$ cat src/rtl/store_align_buffer_if.sv
// Bus bundle for the store alignment buffer: MEM-stage store request, memory write port,
// load-hazard probe and fault reporting.
interface store_align_buffer_if;
    logic        st_valid;
    logic        st_ready;
    logic [1:0]  st_size;
    logic [31:0] st_addr;
    logic [31:0] st_data;
    logic        st_exc;
    logic [31:0] exc_addr;
    logic        mem_valid;
    logic        mem_ready;
    logic [31:0] mem_addr;
    logic [31:0] mem_wdata;
    logic [3:0]  mem_be;
    logic [31:0] ld_addr;
    logic        ld_hit;
    logic        empty;

    modport master (
        output st_valid, st_size, st_addr, st_data, mem_ready, ld_addr,
        input  st_ready, st_exc, exc_addr, mem_valid, mem_addr, mem_wdata, mem_be, ld_hit, empty
    );

    modport slave (
        input  st_valid, st_size, st_addr, st_data, mem_ready, ld_addr,
        output st_ready, st_exc, exc_addr, mem_valid, mem_addr, mem_wdata, mem_be, ld_hit, empty
    );
endinterface

$ cat src/rtl/store_align_buffer.sv
// Store alignment buffer: encodes sb/sh/sw into word writes with byte enables, queues them
// in a small FIFO, drains in order to memory and flags misaligned/illegal stores.
module store_align_buffer #(
    parameter int DEPTH = 2
) (
    input logic                 clk,
    input logic                 reset_n,
    store_align_buffer_if.slave bus
);
    localparam int PW = $clog2(DEPTH);
    localparam int CW = PW + 1;
    typedef logic [PW-1:0] ptr_t;

    ptr_t          wr_ptr;
    ptr_t          rd_ptr;
    logic [CW-1:0] count;
    logic [29:0]   addr_mem [DEPTH];
    logic [31:0]   data_mem [DEPTH];
    logic [3:0]    be_mem   [DEPTH];

    logic          illegal;
    logic [3:0]    enc_be;
    logic [31:0]   enc_data;
    logic          accept;
    logic          enq;
    logic          deq;
    logic          hit;
    logic          exc_q;
    logic [31:0]   exc_addr_q;
    logic          unused_ld_low;

    always_comb begin
        illegal  = 1'b0;
        enc_be   = 4'b0000;
        enc_data = bus.st_data;
        case (bus.st_size)
            2'b00: begin
                enc_be   = 4'b0001 << bus.st_addr[1:0];
                enc_data = {4{bus.st_data[7:0]}};
            end
            2'b01: begin
                illegal  = bus.st_addr[0];
                enc_be   = bus.st_addr[1] ? 4'b1100 : 4'b0011;
                enc_data = {2{bus.st_data[15:0]}};
            end
            2'b10: begin
                illegal  = |bus.st_addr[1:0];
                enc_be   = 4'b1111;
            end
            default: illegal = 1'b1;
        endcase
    end

    assign bus.st_ready  = (count < CW'(DEPTH));
    assign accept        = bus.st_valid && bus.st_ready;
    assign enq           = accept && !illegal;
    assign deq           = bus.mem_valid && bus.mem_ready;
    assign bus.mem_valid = (count != '0);
    assign bus.empty     = (count == '0);
    assign bus.mem_addr  = {addr_mem[rd_ptr], 2'b00};
    assign bus.mem_wdata = data_mem[rd_ptr];
    assign bus.mem_be    = be_mem[rd_ptr];
    assign bus.st_exc    = exc_q;
    assign bus.exc_addr  = exc_addr_q;
    assign bus.ld_hit    = hit;
    assign unused_ld_low = ^bus.ld_addr[1:0];

    // A slot is live when its distance from the head is below count (pointer wrap is modulo DEPTH).
    always_comb begin
        hit = 1'b0;
        for (int i = 0; i < DEPTH; i++) begin
            if (({1'b0, ptr_t'(ptr_t'(i) - rd_ptr)} < count) &&
                (addr_mem[i] == bus.ld_addr[31:2])) begin
                hit = 1'b1;
            end
        end
    end

    always_ff @(posedge clk or negedge reset_n) begin
        if (!reset_n) begin
            wr_ptr <= '0;
            rd_ptr <= '0;
            count  <= '0;
        end else begin
            if (enq) wr_ptr <= wr_ptr + ptr_t'(1);
            if (deq) rd_ptr <= rd_ptr + ptr_t'(1);
            case ({enq, deq})
                2'b10:   count <= count + CW'(1);
                2'b01:   count <= count - CW'(1);
                default: count <= count;
            endcase
        end
    end

    always_ff @(posedge clk or negedge reset_n) begin
        if (!reset_n) begin
            for (int i = 0; i < DEPTH; i++) begin
                addr_mem[i] <= '0;
                data_mem[i] <= '0;
                be_mem[i]   <= '0;
            end
        end else if (enq) begin
            addr_mem[wr_ptr] <= bus.st_addr[31:2];
            data_mem[wr_ptr] <= enc_data;
            be_mem[wr_ptr]   <= enc_be;
        end
    end

    // Faulting requests complete the handshake but never enter the queue.
    always_ff @(posedge clk or negedge reset_n) begin
        if (!reset_n) begin
            exc_q      <= 1'b0;
            exc_addr_q <= '0;
        end else begin
            exc_q <= accept && illegal;
            if (accept && illegal) exc_addr_q <= bus.st_addr;
        end
    end
endmodule

$ cat src/flat_wrapper.sv
// flat-port wrapper written by rule: the top's interface ports become plain ports
module store_align_buffer_flat 
#(
    parameter int DEPTH = 2
)
  (clk, reset_n, bus_st_valid, bus_st_size, bus_st_addr, bus_st_data, bus_mem_ready, bus_ld_addr, bus_st_ready, bus_st_exc, bus_exc_addr, bus_mem_valid, bus_mem_addr, bus_mem_wdata, bus_mem_be, bus_ld_hit, bus_empty);
  store_align_buffer_if bus_i ();
  input logic clk;
  input logic reset_n;
  input wire logic [$bits(bus_i.st_valid)-1:0] bus_st_valid;
  input wire logic [$bits(bus_i.st_size)-1:0] bus_st_size;
  input wire logic [$bits(bus_i.st_addr)-1:0] bus_st_addr;
  input wire logic [$bits(bus_i.st_data)-1:0] bus_st_data;
  input wire logic [$bits(bus_i.mem_ready)-1:0] bus_mem_ready;
  input wire logic [$bits(bus_i.ld_addr)-1:0] bus_ld_addr;
  output wire logic [$bits(bus_i.st_ready)-1:0] bus_st_ready;
  output wire logic [$bits(bus_i.st_exc)-1:0] bus_st_exc;
  output wire logic [$bits(bus_i.exc_addr)-1:0] bus_exc_addr;
  output wire logic [$bits(bus_i.mem_valid)-1:0] bus_mem_valid;
  output wire logic [$bits(bus_i.mem_addr)-1:0] bus_mem_addr;
  output wire logic [$bits(bus_i.mem_wdata)-1:0] bus_mem_wdata;
  output wire logic [$bits(bus_i.mem_be)-1:0] bus_mem_be;
  output wire logic [$bits(bus_i.ld_hit)-1:0] bus_ld_hit;
  output wire logic [$bits(bus_i.empty)-1:0] bus_empty;
  assign bus_i.st_valid = bus_st_valid;
  assign bus_i.st_size = bus_st_size;
  assign bus_i.st_addr = bus_st_addr;
  assign bus_i.st_data = bus_st_data;
  assign bus_i.mem_ready = bus_mem_ready;
  assign bus_i.ld_addr = bus_ld_addr;
  assign bus_st_ready = bus_i.st_ready;
  assign bus_st_exc = bus_i.st_exc;
  assign bus_exc_addr = bus_i.exc_addr;
  assign bus_mem_valid = bus_i.mem_valid;
  assign bus_mem_addr = bus_i.mem_addr;
  assign bus_mem_wdata = bus_i.mem_wdata;
  assign bus_mem_be = bus_i.mem_be;
  assign bus_ld_hit = bus_i.ld_hit;
  assign bus_empty = bus_i.empty;
  store_align_buffer #(.DEPTH(DEPTH)) u_core (.clk(clk), .reset_n(reset_n), .bus(bus_i));
endmodule
$ cat config.mk
export PLATFORM = ihp-sg13g2
export DESIGN_NAME = store_align_buffer_flat
export DESIGN_NICKNAME = d
export VERILOG_FILES = /design/src/rtl/store_align_buffer_if.sv /design/src/rtl/store_align_buffer.sv /design/src/flat_wrapper.sv
export SDC_FILE = /design/constraint.sdc
export NUM_CORES = 1
export LEC_CHECK = 0
export ABC_AREA = 0
export BUFFER_PORTS_ARGS = -buffer_cell sg13g2_buf_2
export CAP_MARGIN = 20
export CORE_MARGIN = 25
export CORE_UTILIZATION = 45
export CTS_CLUSTER_SIZE = 6
export DETAILED_ROUTE_END_ITERATION = 8
export PLACE_DENSITY = 0.73
export SLEW_MARGIN = 0
export SYNTH_ARGS = -nofsm -noshare
export SYNTH_HDL_FRONTEND = slang
export SYNTH_SLANG_ARGS = --single-unit
$ cat constraint.sdc
create_clock -name clk -period 1.1 [get_ports clk]
set_input_delay 0.22 -clock clk [delete_from_list [all_inputs] [get_ports clk]]
set_output_delay 0.22 -clock clk [all_outputs]
set_load 0.005 [all_outputs]
==> Yosys cells after proc, flatten, opt, wreduce, memory -nomap -nowiden <==
Cells that the tools add are included.
{ "op_classes": {"n_addsub": 6, "magnitude_cmp": 6, "n_eq_ne": 6, "shifts": 1, "n_mux": 25, "bitwise": 2, "reduce_logical": 13} }
{ "ops": {"columns": ["op", "count"], "rows": [
  ["two-way mux 32 bit", 4],
  ["two-way mux 30 bit", 4],
  ["bitwise mux 64 bit", 1],
  ["one-hot mux 32 bit (2 select lines)", 1],
  ["bitwise mux 60 bit", 1],
  ["equality test 30 bit", 2],
  ["demux 32 bit (select 1 bit)", 1],
  ["demux 30 bit (select 1 bit)", 1],
  ["two-way mux 4 bit", 5],
  ["one-hot mux 4 bit (3 select lines)", 1],
  ["bitwise mux 8 bit", 1],
  ["logical AND 1 bit", 7],
  ["demux 4 bit (select 1 bit)", 1],
  ["equality test 2 x 1 -> 1 bit, second input constant", 2],
  ["equality test 2 bit, second input constant", 2],
  ["greater-or-equal comparator 2 bit, second input constant", 2],
  ["logical NOT 2 bit", 2],
  ["< comparator 1 x 2 -> 1 bit", 2],
  ["inverter 1 -> 2 bit", 2],
  ["one-hot mux 2 bit (2 select lines)", 1],
  ["nonzero test 2 bit", 2],
  ["left shift 1 x 2 -> 4 bit, first input constant", 1],
  ["one-hot mux 1 bit (3 select lines)", 1],
  ["adder 1 bit, second input constant", 2],
  ["other kinds (8)", 10]
]} }
{ "totals": {"reg_bits": 169, "inputBits": 102, "output_inout_bits": 105} }

==> Depth between registers and ports, before layout <==
Gate-level depths: netlist of run 1.
{ "depth": {"ltp_word": 6, "depth_mapped": 10, "mapped_depth_nobuf": 5} }

==> Worst setup path before layout of run 1 <==
Ideal clock, no wire load.
{ "synth_path": {"path_type": "input to register", "from": "in bus_st_size[1]", "to": "reg u_core.addr_mem[55] (netlist name)", "t_arrival_ns": 1.017, "path_slack_ns": -0.038, "cell_stages": 9, "n_path_buf": 5, "cell_sequence": "buf_4 nor2_2 buf_8 a21o_2 nand3b_1 buf_4 buf_8 buf_16 mux2_1"} }
{ "synth_via": {"elab_chain_cells": 4} }
{ "synth_lines": {"columns": ["element", "line_no", "rtl"], "rows": [
  ["from (decl)", "flat_wrapper.sv:11", "input wire logic [$bits(bus_i.st_size)-1:0] bus_st_size;"],
  ["equality test 2 bit (tied with other cells)", "store_align_buffer.sv:36", "case (bus.st_size)"],
  ["one-hot mux 1 bit (3 select lines) *", "store_align_buffer.sv:36", null],
  ["logical NOT 1 bit *", "store_align_buffer.sv:56", "assign enq = accept && !illegal;"],
  ["logical AND 1 bit *", "store_align_buffer.sv:56", null],
  ["to (signal, indexed assignment)", "store_align_buffer.sv:103", "addr_mem[wr_ptr] <= bus.st_addr[31:2];"],
  ["to (decl)", "store_align_buffer.sv:17", "logic [29:0] addr_mem [DEPTH];"]
]} }
Every way passes the cells marked *; elsewhere a longest branch is shown, timed or not.
A chain may end at the register's enable or synchronous reset.

==> Worst setup path after layout of run 1 <==
{ "layout_path": {"from": "reg u_core.addr_mem[35] (netlist name)", "to": "out bus_ld_hit"} }
{ "layout_via": {"elab_chain_cells": 4} }
{ "layout_lines": {"columns": ["element", "line_no", "rtl"], "rows": [
  ["equality test 30 bit", "store_align_buffer.sv:73", "(addr_mem[i] == bus.ld_addr[31:2])) begin"],
  ["logical AND 1 bit", "store_align_buffer.sv:72", "if (({1'b0, ptr_t'(ptr_t'(i) - rd_ptr)} < count) &&"],
  ["two-way mux 1 bit (2 in a row)", "store_align_buffer.sv:72", null],
  ["to (decl)", "flat_wrapper.sv:23", "output wire logic [$bits(bus_i.ld_hit)-1:0] bus_ld_hit;"]
]} }
No other way between the ends.

==> results of run 1 <==
## stage by stage
step           setup WS [ns]  setup TNS, ns
2_1_floorplan        0.00547              0
3_3_place_gp          -0.187         -15.58
3_5_place_dp          -0.168         -17.15
4_1_cts               -0.481         -17.97
5_1_grt               -0.583         -19.60
6_report              -0.462         -15.44
## area by class of cell
cell class / instances / area (um2) / share of cell area [%]
Timing Repair Buffer: 367 / 4000 / 20.0
Clock inverter: 9 / 49.0 / 0.245
Sequential cell: 169 / 8290 / 41.4
Multi-Input combinational cell: 413 / 6120 / 30.6
Clock buffer: 49 / 1500 / 7.52
Tie cell: 2 / 14.5 / 0.0725
Inverter: 6 / 32.7 / 0.163
## placed cells by master, fill, tap and decap left out
| master | Yosys | routed |
|---|---|---|
| buf_2 | 4 | 227 |
| mux2_1 | 225 | 224 |
| dfrbpq_1 | 169 | 162 |
| buf_1 | 12 | 93 |
| buf_8 | 3 | 49 |
| xnor2_1 | 45 | 45 |
| nand2_1 | 43 | 43 |
| buf_16 | 4 | 30 |
| o21ai_1 | 29 | 29 |
| a21oi_1 | 21 | 21 |
| xor2_1 | 18 | 18 |
| inv_1 | 6 | 15 |
| buf_4 | 17 | 15 |
| nand4_1 | 11 | 11 |
| dfrbpq_2 | 0 | 7 |
| nor4_1 | 7 | 5 |
| nand3_1 | 3 | 3 |
| nor2_2 | 1 | 2 |
| nand2b_1 | 2 | 2 |
| nor4_2 | 0 | 2 |
| nor2_1 | 3 | 2 |
| tielo | 1 | 2 |
| dlygate4sd3_1 | 0 | 2 |
| mux2_2 | 0 | 1 |
| a21o_2 | 1 | 1 |
| nor2b_2 | 0 | 1 |
| nor2b_1 | 2 | 1 |
| nand3b_1 | 1 | 1 |
| and2_1 | 1 | 1 |
## report_power, final
group          internal, mW  switching [mW]
clock                  4.34            2.04
sequential             12.1            1.09
combinational          5.63            3.30
## cell families (layout without fill, tap and decap cells)
group	count (synthesis)	in the layout	synth area share, %
DFF	169	169	55.1
other	1	2	0.0483
buffers and inverters	46	431	4.36
and+or+nand+nor	74	74	4.16
xor gates and xnor gates	63	63	6.08
muxes	225	225	27.2
AOI/OAI and AO/OA	51	51	3.11
## state kept, by name, indices dropped and copies added (netlist names)
register and count:
u_core.addr_mem 60, u_core.data_mem 64, u_core.wr_ptr 1, u_core.rd_ptr 1, u_core.bus.exc_addr 32, u_core.be_mem 8, u_core.bus.st_exc 1, u_core.count 2
## worst paths after layout
| kind | from | to | cells past startpoint |
|---|---|---|---|
| worst max-delay path | u_core.addr_mem[35] | bus_ld_hit | 7 |
| worst min-delay path | bus_st_addr[27] | u_core.addr_mem[25] | 2 |
| worst max register to register | u_core.count[1] | u_core.data_mem[4] | 5 |
| worst min register to register | u_core.be_mem[1] | u_core.be_mem[1] | 2 |
| max in group asynchronous | reset_n | u_core.bus.exc_addr[7] | 4 |
| min in group asynchronous | reset_n | u_core.addr_mem[12] | 2 |
## worst max-delay path: stages (launching register included)
cell      delay, ns
dfrbpq_1       0.19
xnor2_1        0.10
nand4_1        0.14
nor4_1         0.14
buf_2          0.12
nand4_1        0.11
nand2_1        0.08
buf_2          0.09
## per-layer routing
metal	global-route usage [%]	vias up
Metal3	14.0	67
Metal5	0	-
Metal2	19.7	2693
Metal1	-	3125
Metal4	0.0240	0
## repair_timing
| action | in CTS | in global routing |
|---|---|---|
| setup buffers | 6 | 7 |
| gates resized for setup | 54 | 14 |
| hold buffers | 0 | 2 |
| hold endpoints to repair | 0 | 3 |
| endpoints found under the setup margin | 71 | 152 |
| pin swaps | 10 | 12 |
==> impl_metrics.tcl, run 1 <==
set metrics [dict create \
    setup_viol 67 \
    cts_tree "done" \
    synth_top_area_cell "dfrbpq_1" \
    nWellTaps 0 \
    vias 5885 \
    critPathKind "reg2out" \
    num-nets-final 1110 \
    setup_slack_ns -0.462 \
    drv_fanout 1 \
    synth.avg_cell_area_um2 23.9 \
    yosys-top-cells-count "mux2_1 (225), dfrbpq_1 (169), xnor2_1 (45), nand2_1 (43), o21ai_1 (29)" \
    place_congestion 0.604 \
    ant_nets 0 \
    placed_cell_area_um2 17800 \
    insertedDiodeCount 0 \
    fmax_ghz 0.640 \
    yosys_warnings 1 \
    dp_hpwl_mm 27.6 \
    timing.final.crit_share_pct 142 \
    wire_per_inst_um 33.9 \
    arrival_ns 1.34 \
    rsz0062_at_grt "true" \
    cp-end-kind "output pin" \
    hold_ws_ns 0.0477 \
    powerDensity_nw_per_um2 1420 \
    clk_pin_slew_ns 0.03 \
    initial_core_util_pct 46.5 \
    cts.sinks 169 \
    ys_seq_area_share_pct 55.1 \
    cts_buffers 49 \
    synth_top_area_share_pct 55.1 \
    cp-start-kind "flop" \
    fp.dieH_um 233 \
    grt_pass1_vias 6496 \
    violations "max-fanout violations, negative setup slack" \
    htreeDepth 5 \
    yosys.cell_count.top_type "mux2_1" \
    cts_root_buf "buf_8" \
    skew_ns 0.0188 \
    grt_overflow_total 0 \
    ys_seq_elements 169 \
    period_minus_slack_ns 1.56 \
    clock_latency_ns 0.38 \
    worstMarginPinSlew_ns 0.256 \
    power.total_mw 28.5 \
    synth_area_um2 15000 \
    core-area_um2 32300 \
    grt_max_degree 17 \
    r2r_slack_ns 0.09 \
    wl_metal2_mm 18.1 \
    dieArea_um2 54200 \
    ys_types 24 \
    final_core_util_pct 61.9 \
    finalHoldViolations 0 \
    ir_worst_vdd_v 0.0190 \
    outcome "complete, but fails checks" \
    synthFlopType "dfrbpq_1" \
    drt_pass1_iterations 4 \
    portBuffers 202 \
    p_leak_nw 960 \
    wl_metal3_mm 16.1 \
    stdcell_count 1015 \
    wirelength_mm 34.5 \
    syn_inst 629 \
    maxSlewHeadroom_pct 89.8 \
    drc 0 \
    synthTopCellsByArea "dfrbpq_1 (55%), mux2_1 (27%), xnor2_1 (4.3%)" \
    antenna_found_initial 0 \
    dp_cells 944 \
    drive_above_1_share_pct 33.0 \
    hold_class "in2reg" \
    grt_use_total_pct 8.30 \
    areaGrowthSynthToFinish_pct 33.1 \
    grt_pass1_wl_mm 50.0 \
    stdcell_area_um2 20000 \
    cp.required_ns 0.88 \
    initialDrtViolationCount 261 \
    drv_cap 0 \
    core.rowCount 47 \
    fp.dieW_um 233 \
    cp_max_fo 2 \
    dr_wl_metal4_um 308 \
    routed_via_density 5.80 \
    drv_slew 0 \
    routed.top_layer "Metal4" \
    num-fill-cells 1517 \
    ios 207 \
    clockBufferDepth 3 \
]
Note: power is estimated with default switching activity, not from simulation.
==> run 2, diff against run 1 <==
--- a/config.mk
+++ b/config.mk
@@ -13,6 +13,7 @@
 export CTS_CLUSTER_SIZE = 6
 export DETAILED_ROUTE_END_ITERATION = 8
 export PLACE_DENSITY = 0.73
+export SKIP_CTS_REPAIR_TIMING = 1
 export SLEW_MARGIN = 0
 export SYNTH_ARGS = -nofsm -noshare
 export SYNTH_HDL_FRONTEND = slang
==> impl_metrics.tcl, run 2 (synthesis gave the netlist of run 1 again) <==
set metrics [dict create \
    outcome "complete, but fails checks" \
    violations "max-fanout violations, negative setup slack" \
    wl_metal3_mm 16.1 \
    hold_ws_ns 0.0506 \
    wirelength_mm 34.4 \
    r2r_cells 5 \
    period_minus_slack_ns 1.61 \
    layout_common_cells "buf_2 (227), mux2_1 (224), dfrbpq_1 (166)" \
    skew_ns 0.0171 \
    power_frac_seq_pct 46.2 \
    core.rowCount 47 \
    switching_share_pct 22.5 \
    cts_buffers 49 \
    grt_max_degree 17 \
    mostFrequentLayoutCell "buf_2" \
    r2r_end "u_core.data_mem[4]" \
    cts_tree "done" \
    cts.sinks 169 \
    drv_fanout 1 \
    arrival_ns 1.39 \
    clockBufferDepth 3 \
    vias 5837 \
    num-fill-cells 1520 \
    setup_slack_ns -0.506 \
    routed_via_density 5.74 \
    cp_max_fo 2 \
    fmax_ghz 0.623 \
    pwr-share-comb_pct 31.5 \
    num-nets-final 1112 \
    timing.final.crit_share_pct 146 \
    grt_pass1_wl_mm 49.6 \
    ir_worst_vdd_v 0.0190 \
    fp.dieH_um 233 \
    antenna_found_initial 0 \
    place_congestion 0.604 \
    routed.top_layer "Metal4" \
    dp_hpwl_mm 27.6 \
    grt_pass1_vias 6470 \
    worstReg2RegStart "u_core.count[1]" \
    cp-end-kind "output pin" \
    critPathKind "reg2out" \
    top_register "u_core.data_mem" \
    cts_root_buf "buf_8" \
    portBuffers 202 \
    ant_nets 0 \
    fp.dieW_um 233 \
    insertedDiodeCount 0 \
    clock_latency_ns 0.38 \
    p_int_mw 22.1 \
    crit_start "u_core.addr_mem[3]" \
    core-area_um2 32300 \
    initialDrtViolationCount 252 \
    largest_reg_flops 64 \
    multiInputGateArea_um2 6120 \
    clk_pin_slew_ns 0.03 \
    worstMarginPinSlew_ns 0.260 \
    maxSlewHeadroom_pct 89.6 \
    drive_above_1_share_pct 32.6 \
    cp.required_ns 0.88 \
    dr_wl_metal4_um 350 \
    p_leak_nw 957 \
    regArea_um2 8280 \
    htreeDepth 5 \
    r2r_slack_ns 0.08 \
    pwr-share-clk_pct 22.3 \
    initial_core_util_pct 46.5 \
    netSwitchingPower_mw 6.40 \
    endpoint "bus_ld_hit" \
    wl_metal2_mm 18.0 \
    finalHoldViolations 0 \
    dieArea_um2 54200 \
    drv_slew 0 \
    ios 207 \
    drv_cap 0 \
    wire_per_inst_um 33.8 \
    rsz0062_at_grt "true" \
    grt_overflow_total 0 \
    cp-start-kind "flop" \
    nWellTaps 0 \
    drc 0 \
    grt_use_total_pct 8.25 \
    hold_class "in2reg" \
    drt_pass1_iterations 4 \
    areaGrowthSynthToFinish_pct 33.3 \
    setup_viol 67 \
    powerDensity_nw_per_um2 1420 \
    power.total_mw 28.5 \
]
## run 2: cell count changes in the layout (fill, tap and decap cells not counted), sizes merged
cell  delta
buf      +2
## run 2: per-layer routing
layer   global-route usage, %  vias to the layer above
Metal5                      0                        -
Metal4                 0.0240                        0
Metal3                   14.0                       65
Metal2                   19.5                     2647
Metal1                      -                     3125
## run 2: final cells by class
cell class	count	area share, %
Multi-Input combinational cell	413	30.6
Sequential cell	169	41.4
Tie cell	2	0.0725
Clock buffer	49	7.51
Clock inverter	9	0.245
Inverter	6	0.163
Timing Repair Buffer	369	20.1
## run 2: power by group through the flow
stage                     clock network [mW]  logic, mW  registers, mW
after CTS                               6.40       7.98           13.2
after floorplan                            0       4.48           13.0
after global placement                     0       7.84           13.1
after detailed placement                   0       7.91           13.2
after global routing                    6.72       9.68           13.4
final                                   6.36       8.97           13.2
## run 2: worst min-delay path by stage
stage	startpoint	to	slack, ns	cells after the start
6_report	bus_st_addr[27]	u_core.addr_mem[25]	0.05	2
5_1_grt	bus_st_addr[20]	u_core.addr_mem[48]	0.004	2
4_1_cts	bus_st_addr[27]	u_core.addr_mem[25]	0.02	2
3_5_place_dp	u_core.be_mem[1]	u_core.be_mem[1]	0.28	2
3_3_place_gp	u_core.data_mem[58]	u_core.data_mem[58]	0.27	2
2_1_floorplan	u_core.be_mem[4]	u_core.be_mem[4]	0.26	2
## run 2: per-stage QoR
| stage | util [%] | instances | setup TNS (ns) | instance area, um2 | worst slack, ns |
|---|---|---|---|---|---|
| detailed placement | 55.0 | 944 | -17.15 | 17800 | -0.168 |
| CTS | 59.8 | 1002 | -26.51 | 19300 | -0.557 |
| finish | 62.0 | 1017 | -15.09 | 20000 | -0.506 |
| global route | 62.0 | 1017 | -19.46 | 20000 | -0.627 |
| global placement | 55.0 | 944 | -15.58 | 17800 | -0.187 |
| floorplan | - | 630 | 0 | 15100 | 0.00547 |
## run 2: worst max-delay path, cell delays in order, from the launching register on
cell and delay [ns]:
dfrbpq_1 0.19, xnor2_1 0.13, nand4_1 0.17, nor4_1 0.21
nand4_1 0.13, nand2_1 0.08, buf_2 0.09
==> run 3, diff against run 2 <==
--- a/config.mk
+++ b/config.mk
@@ -13,6 +13,7 @@
 export CTS_CLUSTER_SIZE = 6
 export DETAILED_ROUTE_END_ITERATION = 8
 export PLACE_DENSITY = 0.73
+export RECOVER_POWER = 50
 export SKIP_CTS_REPAIR_TIMING = 1
 export SLEW_MARGIN = 0
 export SYNTH_ARGS = -nofsm -noshare
==> impl_metrics.tcl, run 3 (synthesis gave the netlist of run 1 again) <==
set metrics [dict create \
    outcome "complete, but fails checks" \
    violations "max-fanout violations, negative setup slack" \
    grt_pass1_vias 6470 \
    initialDrtViolationCount 246 \
    pwr-share-clk_pct 22.3 \
    period_minus_slack_ns 1.59 \
    grt_max_degree 17 \
    arrival_ns 1.37 \
    switching_share_pct 22.5 \
    fmax_ghz 0.628 \
    clockBufferDepth 3 \
    initial_core_util_pct 46.5 \
    pwr-share-comb_pct 31.4 \
    cp-end-kind "output pin" \
    insertedDiodeCount 0 \
    hold_class "in2reg" \
    final_core_util_pct 61.6 \
    skew_ns 0.0162 \
    cp-start-kind "flop" \
    layout_common_cells "mux2_1 (224), buf_2 (206), dfrbpq_1 (167)" \
    num-fill-cells 1538 \
    htreeDepth 5 \
    wl_metal2_mm 17.9 \
    p_leak_nw 959 \
    critPathKind "reg2out" \
    place_congestion 0.604 \
    powerDensity_nw_per_um2 1430 \
    grt_pass1_wl_mm 49.6 \
    stdcell_area_um2 19900 \
    ir_worst_vdd_v 0.0190 \
    drv_slew 0 \
    drt_pass1_iterations 4 \
    dr_wl_metal4_um 310 \
    routed_via_density 5.74 \
    cp.required_ns 0.88 \
    drive_above_1_share_pct 29.8 \
    critPathMostFrequentCell "nand4_1" \
    finalHoldViolations 0 \
    cp_slowest_cell "nor4_1" \
    ios 207 \
    fp.dieW_um 233 \
    core.rowCount 47 \
    netSwitchingPower_mw 6.41 \
    rsz0062_at_grt "true" \
    largest_reg_flops 64 \
    nWellTaps 0 \
    maxSlewHeadroom_pct 89.7 \
    clock_latency_ns 0.38 \
    portBuffers 202 \
    power_frac_seq_pct 46.3 \
    cts_buffers 49 \
    max_stage_delay_ns 0.20 \
    dp_hpwl_mm 27.6 \
    grt_overflow_total 0 \
    timing.final.crit_share_pct 145 \
    drc 0 \
    ant_nets 0 \
    hold_ws_ns 0.0510 \
    mostFrequentLayoutCell "mux2_1" \
    crit_family "simple AND/OR/NAND/NOR gates" \
    num-nets-final 1112 \
    placed_cell_area_um2 17800 \
    cts_root_buf "buf_8" \
    vias 5841 \
    antenna_found_initial 0 \
    top_register "u_core.data_mem" \
    wirelength_mm 34.3 \
    drv_cap 0 \
    drv_fanout 1 \
    grt_use_total_pct 8.25 \
    areaGrowthSynthToFinish_pct 32.3 \
    setup_viol 124 \
    critPathBufInv 1 \
    dieArea_um2 54200 \
    worstMarginPinSlew_ns 0.257 \
    cp_max_fo 2 \
    cts.sinks 169 \
    wire_per_inst_um 33.8 \
    wl_metal3_mm 16.1 \
    p_int_mw 22.0 \
    crit_chain "xnor2_1 -> nand4_1 -> nor4_1 -> nand4_1 -> nand2_1 -> buf_2" \
    core-area_um2 32300 \
    cts_tree "done" \
    setup_slack_ns -0.492 \
    fp.dieH_um 233 \
    clk_pin_slew_ns 0.03 \
]
-- run 3: cell types whose count changed in the layout (fill, tap and decap cells not counted) --
cell,delta
buf_1,+27
buf_2,-21
buf_8,-6
nor2b_1,+1
dfrbpq_1,+1
nor2b_2,-1
dfrbpq_2,-1
-- run 3: path summary, 6_finish.rpt --
| check | depth (start not counted) | startpoint | slack, ns | end |
|---|---|---|---|---|
| worst max-delay path | 6 | u_core.addr_mem[3] | -0.49 | bus_ld_hit |
| worst min-delay path | 2 | bus_st_addr[27] | 0.05 | u_core.addr_mem[25] |
| worst max register to register | 6 | u_core.count[1] | -0.05 | u_core.be_mem[0] |
| worst min register to register | 2 | u_core.be_mem[5] | 0.28 | u_core.be_mem[5] |
| max in group asynchronous | 4 | reset_n | 0.14 | u_core.bus.exc_addr[6] |
| min in group asynchronous | 2 | reset_n | 0.32 | u_core.data_mem[57] |
-- run 3: power by group through the flow --
stage / clock network [mW] / logic (mW) / registers (mW)
detailed placement: 0 / 7.91 / 13.2
CTS: 6.40 / 7.98 / 13.2
global route: 6.72 / 9.64 / 13.4
global placement: 0 / 7.84 / 13.1
finish: 6.35 / 8.93 / 13.2
floorplan: 0 / 4.48 / 13.0
-- run 3: cell type report --
cell class | instances | area, um2 | area share [%]
multi-input cells | 413 | 6120 | 30.8
flip-flops and latches | 169 | 8280 | 41.6
clock buffers | 49 | 1500 | 7.56
repair buffers | 369 | 3890 | 19.6
tie cells | 2 | 14.5 | 0.0730
clock inverters | 9 | 49.0 | 0.246
inverters | 6 | 32.7 | 0.164
-- run 3: per-stage QoR --
step	setup WS (ns)	instances	power, mW	TNS, ns
floorplan	0.00547	630	17.5	0
global placement	-0.187	944	21.0	-15.58
detailed placement	-0.168	944	21.1	-17.15
CTS	-0.557	1002	27.5	-26.51
global route	-0.627	1017	29.7	-32.09
finish	-0.492	1017	28.5	-15.89
-- run 3: per-layer routing --
layer	GRT usage [%]	up-vias	share of wire (%)
Metal3	14.0	55	47
Metal1	-	3129	-
Metal5	0	-	0
Metal4	0.0240	0	0.90
Metal2	19.5	2657	52
